## src/rtl/rr_grant_arbiter_pkg.sv

```systemverilog
// rr_grant_arbiter_pkg
// Shared definitions for the round-robin grant arbiter:
//   - NUM_REQ / IDX_W : requester count and owner index width
//   - state_e         : arbiter state encoding (IDLE=0, GRANT=1)
//   - rr_pick()       : first set request bit searching from a start pointer
package rr_grant_arbiter_pkg;

  localparam int NUM_REQ = 4;
  localparam int IDX_W   = 2;

  typedef enum logic {
    IDLE  = 1'b0,
    GRANT = 1'b1
  } state_e;

  // Circular priority search: ptr has top priority, then ptr+1, ... wrapping
  // naturally through the IDX_W-bit index arithmetic.
  function automatic logic [IDX_W-1:0] rr_pick(input logic [NUM_REQ-1:0] req,
                                               input logic [IDX_W-1:0]   ptr);
    logic [IDX_W-1:0] idx;
    logic [IDX_W-1:0] pick;
    logic             found;
    pick  = ptr;
    found = 1'b0;
    for (int k = 0; k < NUM_REQ; k++) begin
      idx = ptr + IDX_W'(k);
      if (!found && req[idx]) begin
        pick  = idx;
        found = 1'b1;
      end
    end
    return pick;
  endfunction

endpackage

```

## src/rtl/rr_grant_arbiter_if.sv

```systemverilog
// rr_grant_arbiter_if
// Request/grant bundle between requesters and the arbiter.
//   enabler : permits new grants (does not affect an existing grant)
//   req     : per-requester request, held high while the resource is wanted
//   gnt     : registered one-hot grant, zero when nobody owns the resource
//   gnt_id  : binary index of the owner, zero when gnt is zero
//   busy    : high exactly when gnt is non-zero
// Modports: master = requester side, slave = arbiter side.
interface rr_grant_arbiter_if;
  import rr_grant_arbiter_pkg::*;

  logic               enabler;
  logic [NUM_REQ-1:0] req;
  logic [NUM_REQ-1:0] gnt;
  logic [IDX_W-1:0]   gnt_id;
  logic               busy;

  modport master (output enabler, output req,
                  input  gnt, input gnt_id, input busy);

  modport slave  (input  enabler, input req,
                  output gnt, output gnt_id, output busy);

endinterface

```

## src/rtl/rr_grant_arbiter_decode.sv

```systemverilog
// grant_decode_2to4
// Turns the owner index into the one-hot grant vector.
//   idx    : owner index
//   en     : gate; output is all-zero when low
//   onehot : decoded one-hot grant
module grant_decode_2to4
  import rr_grant_arbiter_pkg::*;
(
  input  logic [IDX_W-1:0]   idx,
  input  logic               en,
  output logic [NUM_REQ-1:0] onehot
);

  always_comb begin
    onehot = '0;
    if (en) onehot[idx] = 1'b1;
  end

endmodule

```

## src/rtl/rr_grant_arbiter.sv

```systemverilog
// rr_grant_arbiter
// Four-requester round-robin arbiter with a two-state FSM (IDLE/GRANT).
// An owner keeps the resource while its request stays high; on release the
// round-robin pointer moves past it and at least one IDLE cycle follows.
// Ports:
//   clk   : clock, rising edge
//   rst_n : asynchronous active-low reset
//   bus   : rr_grant_arbiter_if.slave (enabler, req in; gnt, gnt_id, busy out)
// Parameter:
//   MAX_HOLD : consecutive granted cycles before a forced release (2..255)
// Configuration macro:
//   ARB_HOLD_LIMIT_EN : when defined, an owner that has held the grant for
//                       MAX_HOLD cycles is released if anyone else requests.
//                       When undefined the hold counter is not built.
module rr_grant_arbiter
  import rr_grant_arbiter_pkg::*;
#(
  parameter int MAX_HOLD = 8
) (
  input  logic               clk,
  input  logic               rst_n,
  rr_grant_arbiter_if.slave  bus
);

  if (MAX_HOLD < 2 || MAX_HOLD > 255) begin : g_bad_max_hold
    $error("rr_grant_arbiter: MAX_HOLD must lie in 2..255");
  end

  state_e             state_q, state_d;
  logic [IDX_W-1:0]   ptr_q,   ptr_d;
  logic [IDX_W-1:0]   owner_q, owner_d;
  logic [NUM_REQ-1:0] gnt_q,   gnt_d;
  logic               release_now;

`ifdef ARB_HOLD_LIMIT_EN
  localparam logic [7:0] HOLD_MAX = 8'(MAX_HOLD);
  logic [7:0] hcnt_q, hcnt_d;
`endif

  // The owner index is cleared on release so gnt_id reads 0 whenever idle.
  always_comb begin
    state_d     = state_q;
    ptr_d       = ptr_q;
    owner_d     = owner_q;
    release_now = 1'b0;
`ifdef ARB_HOLD_LIMIT_EN
    hcnt_d      = hcnt_q;
`endif
    case (state_q)
      IDLE: begin
        if (bus.enabler && (|bus.req)) begin
          state_d = GRANT;
          owner_d = rr_pick(bus.req, ptr_q);
`ifdef ARB_HOLD_LIMIT_EN
          hcnt_d  = 8'd1;
`endif
        end
      end
      GRANT: begin
        release_now = !bus.req[owner_q];
`ifdef ARB_HOLD_LIMIT_EN
        // gnt_q is the owner's one-hot, so req & ~gnt_q is everyone else.
        if ((hcnt_q == HOLD_MAX) && (|(bus.req & ~gnt_q))) release_now = 1'b1;
`endif
        if (release_now) begin
          state_d = IDLE;
          ptr_d   = owner_q + 2'd1;
          owner_d = '0;
`ifdef ARB_HOLD_LIMIT_EN
          hcnt_d  = 8'd0;
`endif
        end
`ifdef ARB_HOLD_LIMIT_EN
        else if (hcnt_q != HOLD_MAX) begin
          hcnt_d = hcnt_q + 8'd1;
        end
`endif
      end
      default: begin
        state_d = IDLE;
        owner_d = '0;
      end
    endcase
  end

  // Decode the next owner so the grant itself is a flop.
  grant_decode_2to4 u_decode (
    .idx    (owner_d),
    .en     (state_d == GRANT),
    .onehot (gnt_d)
  );

  always_ff @(posedge clk or negedge rst_n) begin
    if (!rst_n) begin
      state_q <= IDLE;
      ptr_q   <= '0;
      owner_q <= '0;
      gnt_q   <= '0;
    end else begin
      state_q <= state_d;
      ptr_q   <= ptr_d;
      owner_q <= owner_d;
      gnt_q   <= gnt_d;
    end
  end

`ifdef ARB_HOLD_LIMIT_EN
  always_ff @(posedge clk or negedge rst_n) begin
    if (!rst_n) hcnt_q <= 8'd0;
    else        hcnt_q <= hcnt_d;
  end
`endif

  assign bus.gnt    = gnt_q;
  assign bus.gnt_id = owner_q;
  assign bus.busy   = (state_q == GRANT);

endmodule

```

## src/flat_wrapper.sv

```systemverilog
// flat-port wrapper written by rule: the top's interface ports become plain ports
module rr_grant_arbiter_flat import rr_grant_arbiter_pkg::*;
#(
  parameter int MAX_HOLD = 8
)
  (clk, rst_n, bus_enabler, bus_req, bus_gnt, bus_gnt_id, bus_busy);
  rr_grant_arbiter_if bus_i ();
  input  logic clk;
  input  logic rst_n;
  input wire logic [$bits(bus_i.enabler)-1:0] bus_enabler;
  input wire logic [$bits(bus_i.req)-1:0] bus_req;
  output wire logic [$bits(bus_i.gnt)-1:0] bus_gnt;
  output wire logic [$bits(bus_i.gnt_id)-1:0] bus_gnt_id;
  output wire logic [$bits(bus_i.busy)-1:0] bus_busy;
  assign bus_i.enabler = bus_enabler;
  assign bus_i.req = bus_req;
  assign bus_gnt = bus_i.gnt;
  assign bus_gnt_id = bus_i.gnt_id;
  assign bus_busy = bus_i.busy;
  rr_grant_arbiter #(.MAX_HOLD(MAX_HOLD)) u_core (.clk(clk), .rst_n(rst_n), .bus(bus_i));
endmodule
```

## config.mk

```make
export PLATFORM = asap7
export DESIGN_NAME = rr_grant_arbiter_flat
export DESIGN_NICKNAME = d
export VERILOG_FILES = /design/src/rtl/rr_grant_arbiter_pkg.sv /design/src/rtl/rr_grant_arbiter_if.sv /design/src/rtl/rr_grant_arbiter_decode.sv /design/src/rtl/rr_grant_arbiter.sv /design/src/flat_wrapper.sv
export SDC_FILE = /design/constraint.sdc
export NUM_CORES = 1
export LEC_CHECK = 0
export BUFFER_PORTS_ARGS = -buffer_cell BUFx2_ASAP7_75t_R
export CAP_MARGIN = 20
export CORE_MARGIN = 1
export CORE_UTILIZATION = 50
export CORNER = TC
export DETAILED_ROUTE_END_ITERATION = 8
export PLACE_DENSITY = 0.81
export SLEW_MARGIN = 15
export SYNTH_ARGS = -nofsm -noshare
export SYNTH_HDL_FRONTEND = slang
export SYNTH_SLANG_ARGS = --single-unit
```

## constraint.sdc

```tcl
# times in ps, capacitances in fF
create_clock -name clk -period 653 [get_ports clk]
set_input_delay 32.65 -clock clk [delete_from_list [all_inputs] [get_ports clk]]
set_output_delay 32.65 -clock clk [all_outputs]
set_load 10 [all_outputs]
```

**Word-level counts from Yosys, hierarchy flattened**

Cells that the tools add are included.

- Output and inout port bits: 7
- Memory bits (read-only): 0
- Bits in writable memories: 0
- Bits in registers: 9
- Word-level logic and storage cells: 58
- Latch bits: 0
- Input bits: 7
- Memories kept: 0

- $mul: 0
- Muxes and demuxes: 31
- Divide/modulo/power cells: 0
- Add/subtract/negate cells: 4
- Reduce and logical (&&, ||, !) cells: 10
- Bitwise operators: 2
- Shifts and indexed selects: 0
- Equality and inequality tests: 0
- Order comparisons: 7

Operator list:

| cell | count |
|---|---|
| < comparator 2 x 3 -> 1 bit (second input constant) | 6 |
| two-way mux 1 bit | 17 |
| binary-select mux 1 bit (select 2 bit) | 5 |
| two-way mux 2 bit | 5 |
| logical AND 1 bit | 5 |
| adder 2 x 1 -> 2 bit (second input constant) | 2 |
| adder 2 bit (second input constant) | 2 |
| two-way mux 4 bit | 1 |
| case mux 2 bit (2 select lines) | 1 |
| OR reduction 4 bit | 1 |
| logical NOT 1 bit | 3 |
| demux 1 bit (select 2 bit) | 1 |
| greater-or-equal comparator 2 x 1 -> 1 bit (second input constant) | 1 |
| NOT 1 bit | 2 |
| case mux 1 bit (2 select lines) | 1 |
| AND reduction 2 bit | 1 |

**Logic depth before layout (Yosys ltp)**

Gate-level depths: netlist of the first run.

- Depth after elaboration: 25
- Mapped depth: 7
- Gate-level depth less buffers: 6

**Hierarchy**

Synthesis of the first run repeated with hierarchy kept, for this count alone.

- Cells, all modules: 66
- Area, all modules: 8.456 µm²

By module, submodules not included:

| module | area each (µm²) | times used | seq. area each (µm²) | cells an instance |
|---|---|---|---|---|
| rr_grant_arbiter | 7.946 | 1 | 3.412 | 60 |
| grant_decode_2to4 | 0.510 | 1 | 0.000 | 6 |

**Worst setup path after synthesis of the first run**

Ideal clock, no wire load.

- Path kind: reg-to-reg
- Start: reg u_core.ptr_q[0]
- End: reg u_core.gnt_q[1] (netlist: u_core.bus.gnt[1])
- Slack: 386.5 ps
- Period minus slack after synthesis: 266.5 ps
- Buffers on the path: 0
- Required time: 630.5 ps
- Data arrival time: 244.0 ps
- Setup time: 22.5 ps
- Cell stages (with the launch flop): 7
- Cells stage by stage: DFFASRHQNx1 -> OA211x2 -> OR5x1 -> AO21x1 -> AOI22x1 -> INVx4 -> NOR2x2

- Longest elaborated chain between the ends: 25
- Elaborated cells on any way between the ends: 37
- Those cells by class: add/sub (3); order compare (2); mux (25); reduce/logical (7)

Ends and longest elaborated chain:

| element | line | source |
|---|---|---|
| from (decl) | rr_grant_arbiter.sv:30 | `logic [IDX_W-1:0] ptr_q, ptr_d;` |
| from (signal assigned) | rr_grant_arbiter.sv:101 | `ptr_q <= ptr_d;` |
| binary-select mux 1 bit (select 2 bit) | rr_grant_arbiter_pkg.sv:27 | `if (!found && req[idx]) begin` |
| two-way mux 1 bit (implied by the code) | rr_grant_arbiter_pkg.sv:27 |  |
| two-way mux 1 bit | rr_grant_arbiter_pkg.sv:27 |  |
| two-way mux 1 bit | rr_grant_arbiter.sv:51 | `if (bus.enabler && (\|bus.req)) begin` |
| two-way mux 1 bit | rr_grant_arbiter.sv:49 | `case (state_q)` |
| logical NOT 1 bit | rr_grant_arbiter_pkg.sv:27 |  |
| logical AND 1 bit | rr_grant_arbiter_pkg.sv:27 |  |
| two-way mux 1 bit | rr_grant_arbiter_pkg.sv:27 |  |
| [11 not listed] | - |  |
| case mux 2 bit (2 select lines) (*) | rr_grant_arbiter.sv:49 |  |
| via u_core.owner_d[1] | rr_grant_arbiter.sv:31 | `logic [IDX_W-1:0] owner_q, owner_d;` |
| < comparator 2 x 3 -> 1 bit (implied by the code) or greater-or-equal comparator 2 x 1 -> 1 bit (tied branches) | rr_grant_arbiter_decode.sv:16 | `if (en) onehot[idx] = 1'b1;` |
| logical AND 1 bit (implied by the code) | rr_grant_arbiter_decode.sv:16 |  |
| two-way mux 1 bit (implied by the code) | rr_grant_arbiter_decode.sv:16 |  |
| demux 1 bit (select 2 bit) (*) | rr_grant_arbiter_decode.sv:16 |  |
| two-way mux 4 bit (*) | rr_grant_arbiter_decode.sv:16 |  |
| via u_core.gnt_d[1] | rr_grant_arbiter.sv:32 | `logic [NUM_REQ-1:0] gnt_q, gnt_d;` |
| to (signal assigned) | rr_grant_arbiter.sv:103 | `gnt_q <= gnt_d;` |
| to (decl) | rr_grant_arbiter.sv:32 |  |

The timed path passes the listed nets; every way through them passes the cells marked *. The select of a mux whose other input is x is not followed.
A chain may end at the register's enable or synchronous reset.

**Worst setup path after layout of the first run**

Ends and elaborated chain as after synthesis.

==> summary.md, run 1 <==
| Metric | Value |
|---|---|
| Setup slack after placement | `376 ps` |
| Maximum buffer depth of the clock tree | `2` |
| Setup TNS | `0 ps` |
| WP data arrival | `300 ps` |
| Synth warnings | `1` |
| Avg WL per Cell | `1.26 microns` |
| Row Count | `15` |
| WS Path Type | `reg2reg` |
| Vias in the first global route | `649` |
| Clock Latency Late Sink | `between 30 and 40 ps` |
| Worst EP required | `675 ps` |
| Largest net degree at the start of global routing | `10` |
| CTS Buf Count | `3` |
| FMAX | `3.60 GHz` |
| Die width | `6.27 microns` |
| CP endpoint kind | `flip-flop` |
| IO Port Bufs | `13` |
| Seq/Total Area, Yosys | `37.4%` |
| CTS Hold Buffers Added | `1` |
| Wire length on M2 | `55 microns` |
| Routed WL | `155 microns` |
| WHS | `4.15 ps` |
| CTS tree | `done` |
| Post-DP HPWL | `126 microns` |
| Worst setup margin | `375 ps` |
| Slew margin rel. | `72.4%` |
| Syn-to-layout area delta | `26.2%` |
| Vias per std cell | `5.37` |
| Clock slew at reported path FFs | `18 ps` |
| M3 WL | `approximately 73 microns` |
| Highest ir drop seen on vdd | `0.00270 V` |
| Die Span Y | `~6.3 microns` |
| Boundary pin count | `14` |
| Synth top area share | `between 30% and 40%` |
| Total grt overflow | `0` |
| Leak Pwr | `between 7 and 8 nW` |
| Top_reg_cell synth | `DFFASRHQNx1` |
| Cells after synthesis | `69` |
| Minimum clock period | `approximately 280 ps` |
| Flops & latches, synth | `9` |
| Core box area | `17.1 sq um` |
| Clk root buf | `BUFx2` |
| Count of final hold-check violations | `0` |
| Slew Limit Fails | `0` |
| Max-cap viol count | `0` |
| Total GRT Usage | `5.84%` |
| RSZ-0062 raised after global routing | `no` |
| Placement Cell Area | `11.1 sq um` |
| Antenna diodes | `0` |
| Die area | `slightly below 40 sq um` |
| Status | `finished clean` |
| Ys async rst share | `100%` |
| Cts repair resizes | `0` |
| Cell Area, Synth | `9.11 sq um` |
| Worst setup SP type | `flip-flop` |
| Ranking of synthesized cells by area | `DFFASRHQNx1 37%, NAND2x1 8.6%, OA21x2 6.7%` |
| Antenna viol nets, final | `0` |
| Worst slew pin tran | `88.2 ps` |
| Final period util | `42.6%` |
| Starting DRT DRC Count | `7` |
| Global placement routability congestion | `0.499` |
| Nets | `between 100 and 150` |
| DRC | `0` |
| Post-synth top area cell | `DFFASRHQNx1` |
| Clk_skew | `2.28 ps` |
| DR pass1 iterations | `3` |
| M4 WL post-DR | `17 microns` |
| H-tree depth | `1` |
| Most common cell in the synthesized netlist | `INVx1` |
| Initial core utilization | `a little over half` |
| Share of layout cells above drive strength 1 | `between 30% and 40%` |
| Power Density | `between 10,000 and 15,000 nW/um^2` |
| Syn_area_per_cell | `0.132 sq um` |
| Top cells by count, synth | `10 x INVx1, 9 x DFFASRHQNx1, 9 x NAND2x1, 6 x OA21x2, 5 x NOR2x1` |
| Total number of vias | `660` |
| # setup viols final | `0` |
| Synth cell types | `23` |
| Hold WC Path Type | `in2async` |
| Critical path fanouts, max | `7` |
| Post-CTS setup buffer count | `0` |
| Clk sink count | `9` |
| First-pass GRT wire length | `268 microns` |
| Final Cell Area | `around 12 sq um` |
-- layout make-up --
cell class | instances | area (sq um)
multi-input cells | 45 | 4.93
inverters | 12 | 0.583
tie cells | 9 | 0.394
repair buffers | 14 | 1.02
fillers | 104 | 5.55
well taps | 30 | 0.875
flip-flops and latches | 9 | 3.41
clock buffers | 4 | 0.292
-- critical path: stages, from the launching register on --
cell	delay [ps]
DFFASRHQNx1	81
OA211x2	50
OR5x1	46
AO21x1	24
AOI22x1	29
INVx4	17
NOR2x2	12
-- metrics by stage --
stage	cells	power, W	utilization [%]
finish	123	0.000119	67.4
global route	123	0.000124	67.4
detailed placement	118	0.000108	65.3
floorplan	77	0.0000978	-
CTS	123	0.000120	67.4
global placement	118	0.000107	65.3
-- flip-flops by register name, summed over array words and instances, names as in the netlist --
name and cells:
u_core.bus.gnt 4, u_core.bus.gnt_id 2, u_core.ptr_q 2, u_core.bus.busy 1
-- placed cells by master, fill, tap and decap left out --
master / count
NAND2x1: 9
AO31x2: 1
INVx2: 1
AND2x2: 2
OR2x2: 2
INVx4: 1
OA22x2: 1
TIEHIx1: 9
AO21x1: 2
NOR2x1: 5
OR5x1: 1
AND3x1: 4
BUFx2: 18
DFFASRHQNx1: 9
AOI221x1: 1
OR4x2: 1
NOR2x2: 2
XNOR2x2: 1
AOI22x1: 3
AO22x1: 3
INVx1: 10
OA211x2: 1
OA21x2: 6
-- power by group --
| group | internal, W | switching, W |
|---|---|---|
| sequential | 0.0000252 | 0.00000898 |
| combinational | 0.0000267 | 0.0000466 |
| clock | 0.00000619 | 0.00000573 |
| total | 0.0000581 | 0.0000613 |
-- logic make-up (layout without fill, tap and decap cells) --
logic type / count (synthesis) / in the layout / synth area share (%)
AO/OA/AOI/OAI: 18 / 18 / 25.4
buffers and inverters: 14 / 30 / 8.00
XOR/XNOR: 1 / 1 / 1.76
AND/OR/NAND/NOR: 26 / 26 / 26.9
flip-flops: 9 / 9 / 37.4
other: 1 / 9 / 0.480
-- path summary, 6_finish.rpt --
kind	startpoint	end	slack [ps]	cells past startpoint
max reg2reg	u_core.ptr_q[0]	u_core.bus.gnt[1]	375	6
min	rst_n	u_core.bus.busy	4	2
max	u_core.ptr_q[0]	u_core.bus.gnt[1]	375	6
max in group asynchronous	rst_n	u_core.bus.gnt_id[0]	634	2
min in group clk	bus_enabler	u_core.bus.gnt_id[0]	36	3
min reg2reg	u_core.ptr_q[0]	u_core.ptr_q[0]	88	2
-- metal layers --
layer  global-route usage, %  part of all wire, %
M2                      11.7                   35
M3                      10.7                   47
M4                      2.64                   11
M5                      4.00                  5.2
M6                         0                    0
M7                         0                    0
(Power assumes the default switching activity.)
==> inputs of run 2 (changes only) <==
--- a/config.mk
+++ b/config.mk
@@ -5,13 +5,15 @@
 export SDC_FILE = /design/constraint.sdc
 export NUM_CORES = 1
 export LEC_CHECK = 0
+export ABC_AREA = 1
 export BUFFER_PORTS_ARGS = -buffer_cell BUFx2_ASAP7_75t_R
 export CAP_MARGIN = 20
+export CORE_ASPECT_RATIO = 0.75
 export CORE_MARGIN = 1
 export CORE_UTILIZATION = 50
 export CORNER = TC
 export DETAILED_ROUTE_END_ITERATION = 8
-export PLACE_DENSITY = 0.81
+export PLACE_DENSITY = 0.79
 export SLEW_MARGIN = 15
 export SYNTH_ARGS = -nofsm -noshare
 export SYNTH_HDL_FRONTEND = slang
==> constraint.sdc (replaced) <==
# times in ps, capacitances in fF
create_clock -name clk -period 270 [get_ports clk]
set_input_delay 13.5 -clock clk [delete_from_list [all_inputs] [get_ports clk]]
set_output_delay 13.5 -clock clk [all_outputs]
set_load 10 [all_outputs]
==> run 2 against run 1 <==
Net effect: the flow now finishes with violations (negative setup slack); final area is 52% higher; area after synthesis increased by 46%; combinational power rose to 6.1 times the previous value; critical path depth up 6; largest cell class unchanged; largest power group unchanged; highest routed layer unchanged.
==> summary.md, run 2 <==
| Metric | Value |
|---|---|
| Status | `finished with violations` |
| Violated checks | `negative setup slack` |
| Most frequent cells in the layout | `19 x BUFx2, 14 x NOR2x1, 14 x OAI21x1` |
| Boundary pin count | `14` |
| Main combinational cell family by area after synthesis | `simple AND/OR/NAND/NOR gates` |
| Xor/xnor cell area share of the yosys netlist | `between 3 and 4%` |
| Core box area | `25.4 sq um` |
| Cells after synthesis | `roughly 110` |
| Leak Pwr | `12.3 nW` |
| Starting DRT DRC Count | `6` |
| Register area | `3.41 sq um` |
| Cell Area, Synth | `13.3 sq um` |
| Commonest non-fill, non-tap cell in the layout | `BUFx2` |
| Clk sink count | `9` |
| Minimum clock period | `304 ps` |
| Seq/Total Area, Yosys | `25.7%` |
| Clk_skew | `1.93 ps` |
| Post-synthesis compound-gate area fraction | `25.6%` |
| Critical path fanouts, max | `8` |
| Synth top area share | `between 20% and 30%` |
| Highest ir drop seen on vdd | `between 0.01 and 0.015 V` |
| Synth cell types | `25` |
| CP endpoint kind | `flip-flop` |
| Share of layout cells above drive strength 1 | `39.7%` |
| Post-synth top area cell | `DFFASRHQNx1` |
| Nets | `159` |
| Avg WL per Cell | `about 1.4 microns` |
| Clock slew at reported path FFs | `19 ps` |
| Filler cell count | `110` |
| Area of the multi-input gates | `8.24 sq um` |
| Top cells by count, synth | `16 x NOR2x1, 14 x OAI21x1, 13 x INVx1, 9 x DFFASRHQNx1, 8 x INVx2` |
| Ranking of synthesized cells by area | `DFFASRHQNx1 26%, OAI21x1 12%, NOR2x1 11%` |
| Most common cell in the synthesized netlist | `NOR2x1` |
| Row Count | `16` |
| First-pass GRT wire length | `447 microns` |
| IO Port Bufs | `13` |
| Final Cell Area | `~17 sq um` |
| Antenna diodes | `0` |
| Synthesized-area fraction occupied by adder cells | `0%` |
| WP data arrival | `around 320 ps` |
| Slew margin rel. | `between 80 and 90%` |
| DR pass1 iterations | `2` |
| Max-cap viol count | `0` |
| Power Density | `31,400 nW/um^2` |
| Placement Cell Area | `16.4 sq um` |
| Clock Latency Late Sink | `39 ps` |
| Total grt overflow | `0` |
| H-tree depth | `1` |
| Vias in the first global route | `roughly 1,000` |
| Die area | `51.4 sq um` |
| Vias per std cell | `5.85` |
| Global placement routability congestion | `0.493` |
| CTS Buf Count | `3` |
| Routed WL | `262 microns` |
| Initial core utilization | `52.2%` |
| Max stage delay on crit path | `around 62 ps` |
| RSZ-0062 raised after global routing | `yes` |
| Count of final hold-check violations | `0` |
| # setup viols final | `6` |
| Hold WC Path Type | `in2async` |
| Final period util | `112%` |
| Flops & latches, synth | `9` |
| CTS tree | `done` |
| Die Span Y | `6.46 microns` |
| Ys async rst share | `between 90% and 100%` |
| Syn_area_per_cell | `between 0.1 and 0.15 sq um` |
| Total GRT Usage | `~7.0%` |
| Syn-to-layout area delta | `31.7%` |
| Maximum buffer depth of the clock tree | `2` |
| Clk root buf | `BUFx2` |
| Largest net degree at the start of global routing | `10` |
| Synth warnings | `1` |
| Total number of vias | `1,070` |
| Antenna viol nets, final | `0` |
| Die width | `7.95 microns` |
| Worst EP required | `between 200 and 300 ps` |
| Final Power | `0.000549 W` |
| FMAX | `around 3.3 GHz` |
| Simple-gate share of the synthesized area | `31.8%` |
| Post-DP HPWL | `between 200 and 250 microns` |
| Max reg flops | `4` |
| Worst setup margin | `-33.5 ps` |
| WS Path Type | `reg2reg` |
| Critical path, cell by cell | `BUFx6f -> BUFx6f -> NAND2x2 -> AOI21x1 -> NOR2x2 -> OAI21x1 -> NOR2x1 -> BUFx3 -> OAI21x1 -> NAND2x1 -> AOI21x1 -> NOR3x1` |
| DRC | `0` |
| Top_reg_cell synth | `DFFASRHQNx1` |
| Critical-path top delay cell | `DFFASRHQNx1` |
| Slew Limit Fails | `0` |
| Worst setup SP type | `flip-flop` |
| Setup slack after placement | `-39.6 ps` |
| Worst slew pin tran | `approximately 50 ps` |
| Setup TNS | `-171 ps` |
## run 2: cell count changes after synthesis, moves of 4 or more
cell and delta:
NOR2x1 +11, AOI21x1 +7, OAI21x1 +14, AO21x1 +4
NOR3x1 +4, OA21x2 -5, INVx2 +7
## run 2: layout make-up
class	instances	area share, %
clock buffer	4	1.67
inverter	22	6.42
multi-input combinational	73	47.1
sequential	9	19.5
tap	32	5.33
tie	9	2.25
timing repair buffer	34	17.8
## run 2: cells by family after synthesis
kind of cell	after synthesis
xor+xnor	3
compound gates	30
flops	9
other cells	1
buf+inv	25
simple gates	40
## run 2: timing repair
action	in CTS	in global routing
hold buffers	2	0
pin swaps	9	5
hold endpoints to repair	9	0
resized for setup	3	0
endpoints found under the setup margin	6	6
setup buffers	5	0
## run 2: final timing paths
check | startpoint | endpoint | slack [ps] | cells past startpoint
worst max-delay path | u_core.ptr_q[0] | u_core.bus.gnt[1] | -34 | 12
worst min register to register | u_core.bus.gnt_id[0] | u_core.ptr_q[0] | 95 | 2
max in group asynchronous | rst_n | u_core.bus.gnt_id[1] | 253 | 3
worst min-delay path | rst_n | u_core.bus.gnt_id[0] | 1 | 3
min in group clk | bus_enabler | u_core.bus.busy | 25 | 3
worst max register to register | u_core.ptr_q[0] | u_core.bus.gnt[1] | -34 | 12
## run 2: worst max-delay path: cells and delay by family (launching register included)
kind                   cells  cell delay (ps)
DFF                        1               62
buffers and inverters      3               69
and+or+nand+nor            5               77
AOI/OAI and AO/OA          4               74
## run 2: per-layer routing
| metal | GRT usage, % | wire (microns) | vias up |
|---|---|---|---|
| M7 | 0 | 0 | - |
| M3 | 15.7 | 139 | 70 |
| M6 | 0 | 0 | 0 |
| M5 | 1.36 | 8 | 0 |
| M1 | - | - | 414 |
| M2 | 14.3 | 88 | 573 |
| M4 | 2.10 | 25 | 13 |
## run 2: metrics by stage
step,utilization (%),instances,hold WS (ps)
5_1_grt,68.8,183,1.49
2_1_floorplan,-,116,-7.66
4_1_cts,68.8,183,0.608
3_3_place_gp,64.4,172,14.7
6_report,68.8,183,1.18
3_5_place_dp,64.4,172,15.3
## run 2: power breakdown
part / total (W) / switching (W) / internal (W) / leakage, nW
Sequential: 0.0000715 / 0.0000111 / 0.0000604 / 1.46
Combinational: 0.000448 / 0.000269 / 0.000179 / 10.6
Clock: 0.0000295 / 0.0000145 / 0.0000150 / 0.273
==> inputs of run 3 (changes only) <==
--- a/config.mk
+++ b/config.mk
@@ -6,7 +6,7 @@
 export NUM_CORES = 1
 export LEC_CHECK = 0
 export ABC_AREA = 1
-export BUFFER_PORTS_ARGS = -buffer_cell BUFx2_ASAP7_75t_R
+export BUFFER_PORTS_ARGS = -buffer_cell BUFx3_ASAP7_75t_R
 export CAP_MARGIN = 20
 export CORE_ASPECT_RATIO = 0.75
 export CORE_MARGIN = 1
@@ -17,4 +17,6 @@
 export SLEW_MARGIN = 15
 export SYNTH_ARGS = -nofsm -noshare
 export SYNTH_HDL_FRONTEND = slang
+export SYNTH_HIERARCHICAL = 1
+export SYNTH_MINIMUM_KEEP_SIZE = 0
 export SYNTH_SLANG_ARGS = --single-unit
==> run 3 against run 2 <==
Net effect: the run still ends with negative setup slack unresolved; synthesized cell count decreased by 5.6%; sequential share of layout area rose by 0.098 points; global-route usage fell by 0.15 points; clock skew is 1.7 ps higher; largest power group unchanged.
==> summary.md, run 3 <==
| Metric | Value |
|---|---|
| Antenna diodes | `0` |
| Global placement routability congestion | `roughly 0.48` |
| Seq/Total Area, Yosys | `a little over a quarter` |
| Initial core utilization | `54.6%` |
| Total grt overflow | `0` |
| Boundary pin count | `14` |
| Cell Area, Synth | `12.9 sq um` |
| CP endpoint kind | `flip-flop` |
| Leak Pwr | `13.5 nW` |
| Total number of vias | `around 970` |
| Clock slew at reported path FFs | `23 ps` |
| Synth top area share | `26.5%` |
| Count of final hold-check violations | `0` |
| WS Path Type | `reg2reg` |
| Setup TNS | `-252 ps` |
| Hold WC Path Type | `in2async` |
| DRC | `0` |
| Slew Limit Fails | `0` |
| Clk root buf | `BUFx2` |
| Largest net degree at the start of global routing | `10` |
| Core box area | `approximately 24 sq um` |
| First-pass GRT wire length | `417 microns` |
| Area of the multi-input gates | `7.98 sq um` |
| Top cells by count, synth | `14 x INVx1, 14 x NAND2x1, 10 x OAI21x1, 9 x DFFASRHQNx1, 9 x OA21x2` |
| Final Power | `0.000525 W` |
| Synth warnings | `34` |
| Clk sink count | `9` |
| Antenna viol nets, final | `0` |
| Maximum buffer depth of the clock tree | `2` |
| Worst setup margin | `-52.1 ps` |
| Violated checks | `negative setup slack` |
| Vias in the first global route | `between 900 and 1,000` |
| Register area | `3.41 sq um` |
| Slew margin rel. | `between 80% and 90%` |
| Flops & latches, synth | `9` |
| H-tree depth | `1` |
| # setup viols final | `6` |
| Ys async rst share | `100%` |
| R2R depth | `14` |
| Post-DP HPWL | `199 microns` |
| Post-synth top area cell | `DFFASRHQNx1` |
| CTS tree | `done` |
| Max reg flops | `4` |
| Vias per std cell | `approximately 5.5` |
| Ranking of synthesized cells by area | `DFFASRHQNx1 26%, NAND2x1 9.5%, OAI21x1 9.0%` |
| Status | `finished with violations` |
| Die area | `50.3 sq um` |
| Worst slew pin tran | `53.6 ps` |
| FMAX | `3.10 GHz` |
| Most frequent cells in the layout | `30 x BUFx3, 12 x INVx1, 12 x NAND2x1` |
| Die width | `7.86 microns` |
| Critical path fanouts, max | `9` |
| Worst setup SP type | `flip-flop` |
| Top_reg_cell synth | `DFFASRHQNx1` |
| Row Count | `15` |
| DR pass1 iterations | `2` |
| Worst EP required | `294 ps` |
| Max-cap viol count | `0` |
| Synth cell types | `23` |
| Total GRT Usage | `between 6 and 7%` |
| Avg WL per Cell | `~1.3 microns` |
| Final period util | `119%` |
| IO Port Bufs | `13` |
| Filler cell count | `roughly 130` |
| Power Density | `30,200 nW/um^2` |
| Syn-to-layout area delta | `35.1%` |
| Syn_area_per_cell | `0.126 sq um` |
| Share of layout cells above drive strength 1 | `51.0%` |
| Die Span Y | `6.40 microns` |
| Highest ir drop seen on vdd | `0.0107 V` |
| Minimum clock period | `322 ps` |
| Starting DRT DRC Count | `7` |
| Clk_skew | `3.63 ps` |
| Worst reg2reg setup slack | `-52 ps` |
| Routed WL | `236 microns` |
| Commonest non-fill, non-tap cell in the layout | `BUFx3` |
| Cells after synthesis | `around 100` |
| Clock Latency Late Sink | `41 ps` |
| WP data arrival | `346 ps` |
| CTS Buf Count | `3` |
| RSZ-0062 raised after global routing | `yes` |
| Nets | `155` |
==> run 3: changes by cell type after synthesis, moves of 3 or more <==
cell,previous run,this run
AND2x2,2,5
AO21x1,6,2
AOI21x1,7,2
INVx2,8,3
NAND2x1,7,14
NAND2x2,3,6
NOR2x1,16,7
OA21x2,1,9
OAI21x1,14,10
==> run 3: where the power goes <==
part	switching (W)	leakage, nW	internal [W]
registers	0.0000147	1.46	0.0000618
clock network	0.0000161	0.512	0.0000268
logic	0.000231	11.6	0.000175
==> run 3: cell type report <==
class,count,area share (%)
well taps,30,5.03
flip-flops and latches,9,19.6
tie cells,9,2.26
clock buffers,4,2.43
repair buffers,36,19.5
multi-input cells,71,45.8
inverters,18,5.36
==> run 3: worst paths after layout <==
check / startpoint / to
hold reg to reg: u_core/bus.busy / u_core/bus.gnt_id[0]
setup / recovery: u_core/ptr_q[0] / u_core/bus.gnt[2]
min in group clk: bus_enabler / u_core/bus.gnt_id[0]
hold / removal: rst_n / u_core/bus.gnt_id[1]
max in group asynchronous: rst_n / u_core/bus.busy
setup reg to reg: u_core/ptr_q[0] / u_core/bus.gnt[2]
==> run 3: stage by stage <==
step	std cells	utilization, %	cell area [sq um]	hold slack [ps]	setup slack [ps]
after CTS	177	73.7	17.4	13.3	-52.7
after global routing	177	73.7	17.4	13.3	-65.7
after floorplan	110	-	13.4	-7.66	-41.6
after detailed placement	167	69.4	16.4	11.1	-51.5
after global placement	167	69.4	16.4	10.4	-48.1
final	177	73.7	17.4	12.9	-52.1
==> run 3: cells by family (layout without fill, tap and decap cells) <==
group / after synthesis / after routing / share of synthesized area [%]
buffers and inverters: 21 / 58 / 12.2
other: 1 / 9 / 0.339
XOR/XNOR: 3 / 3 / 3.73
AO/OA/AOI/OAI: 23 / 23 / 19.3
flip-flops: 9 / 9 / 26.5
AND/OR/NAND/NOR: 45 / 45 / 37.9
==> run 3: worst max-delay path, stage by stage, from the launching register on <==
cell and delay (ps):
DFFASRHQNx1 62, BUFx6f 29, BUFx3 23, NOR2x1 12
OAI21x1 16, NAND2x2 19, NOR2x2 15, NAND2x1 14
NAND2x1 11, NAND2x1 17, AND2x2 25, OAI21x1 13
NAND2x2 22, NAND2x2 14, NOR2x1 12
==> run 3: what timing repair did <==
item / in CTS / in global routing
setup endpoints to repair: 6 / 6
hold buffers: 3 / 0
pin swaps: 1 / 2
hold endpoints to repair: 9 / 0
setup buffers: 3 / 0
gates cloned: 0 / 0
resized for setup: 1 / 0
==> run 3: metal layers <==
metal	global-route usage [%]	wire length (microns)	up-vias
M7	0	0	-
M3	12.4	111	55
M2	16.3	89	501
M5	2.83	12	0
M6	0	0	0
M1	-	-	396
M4	2.05	23	13
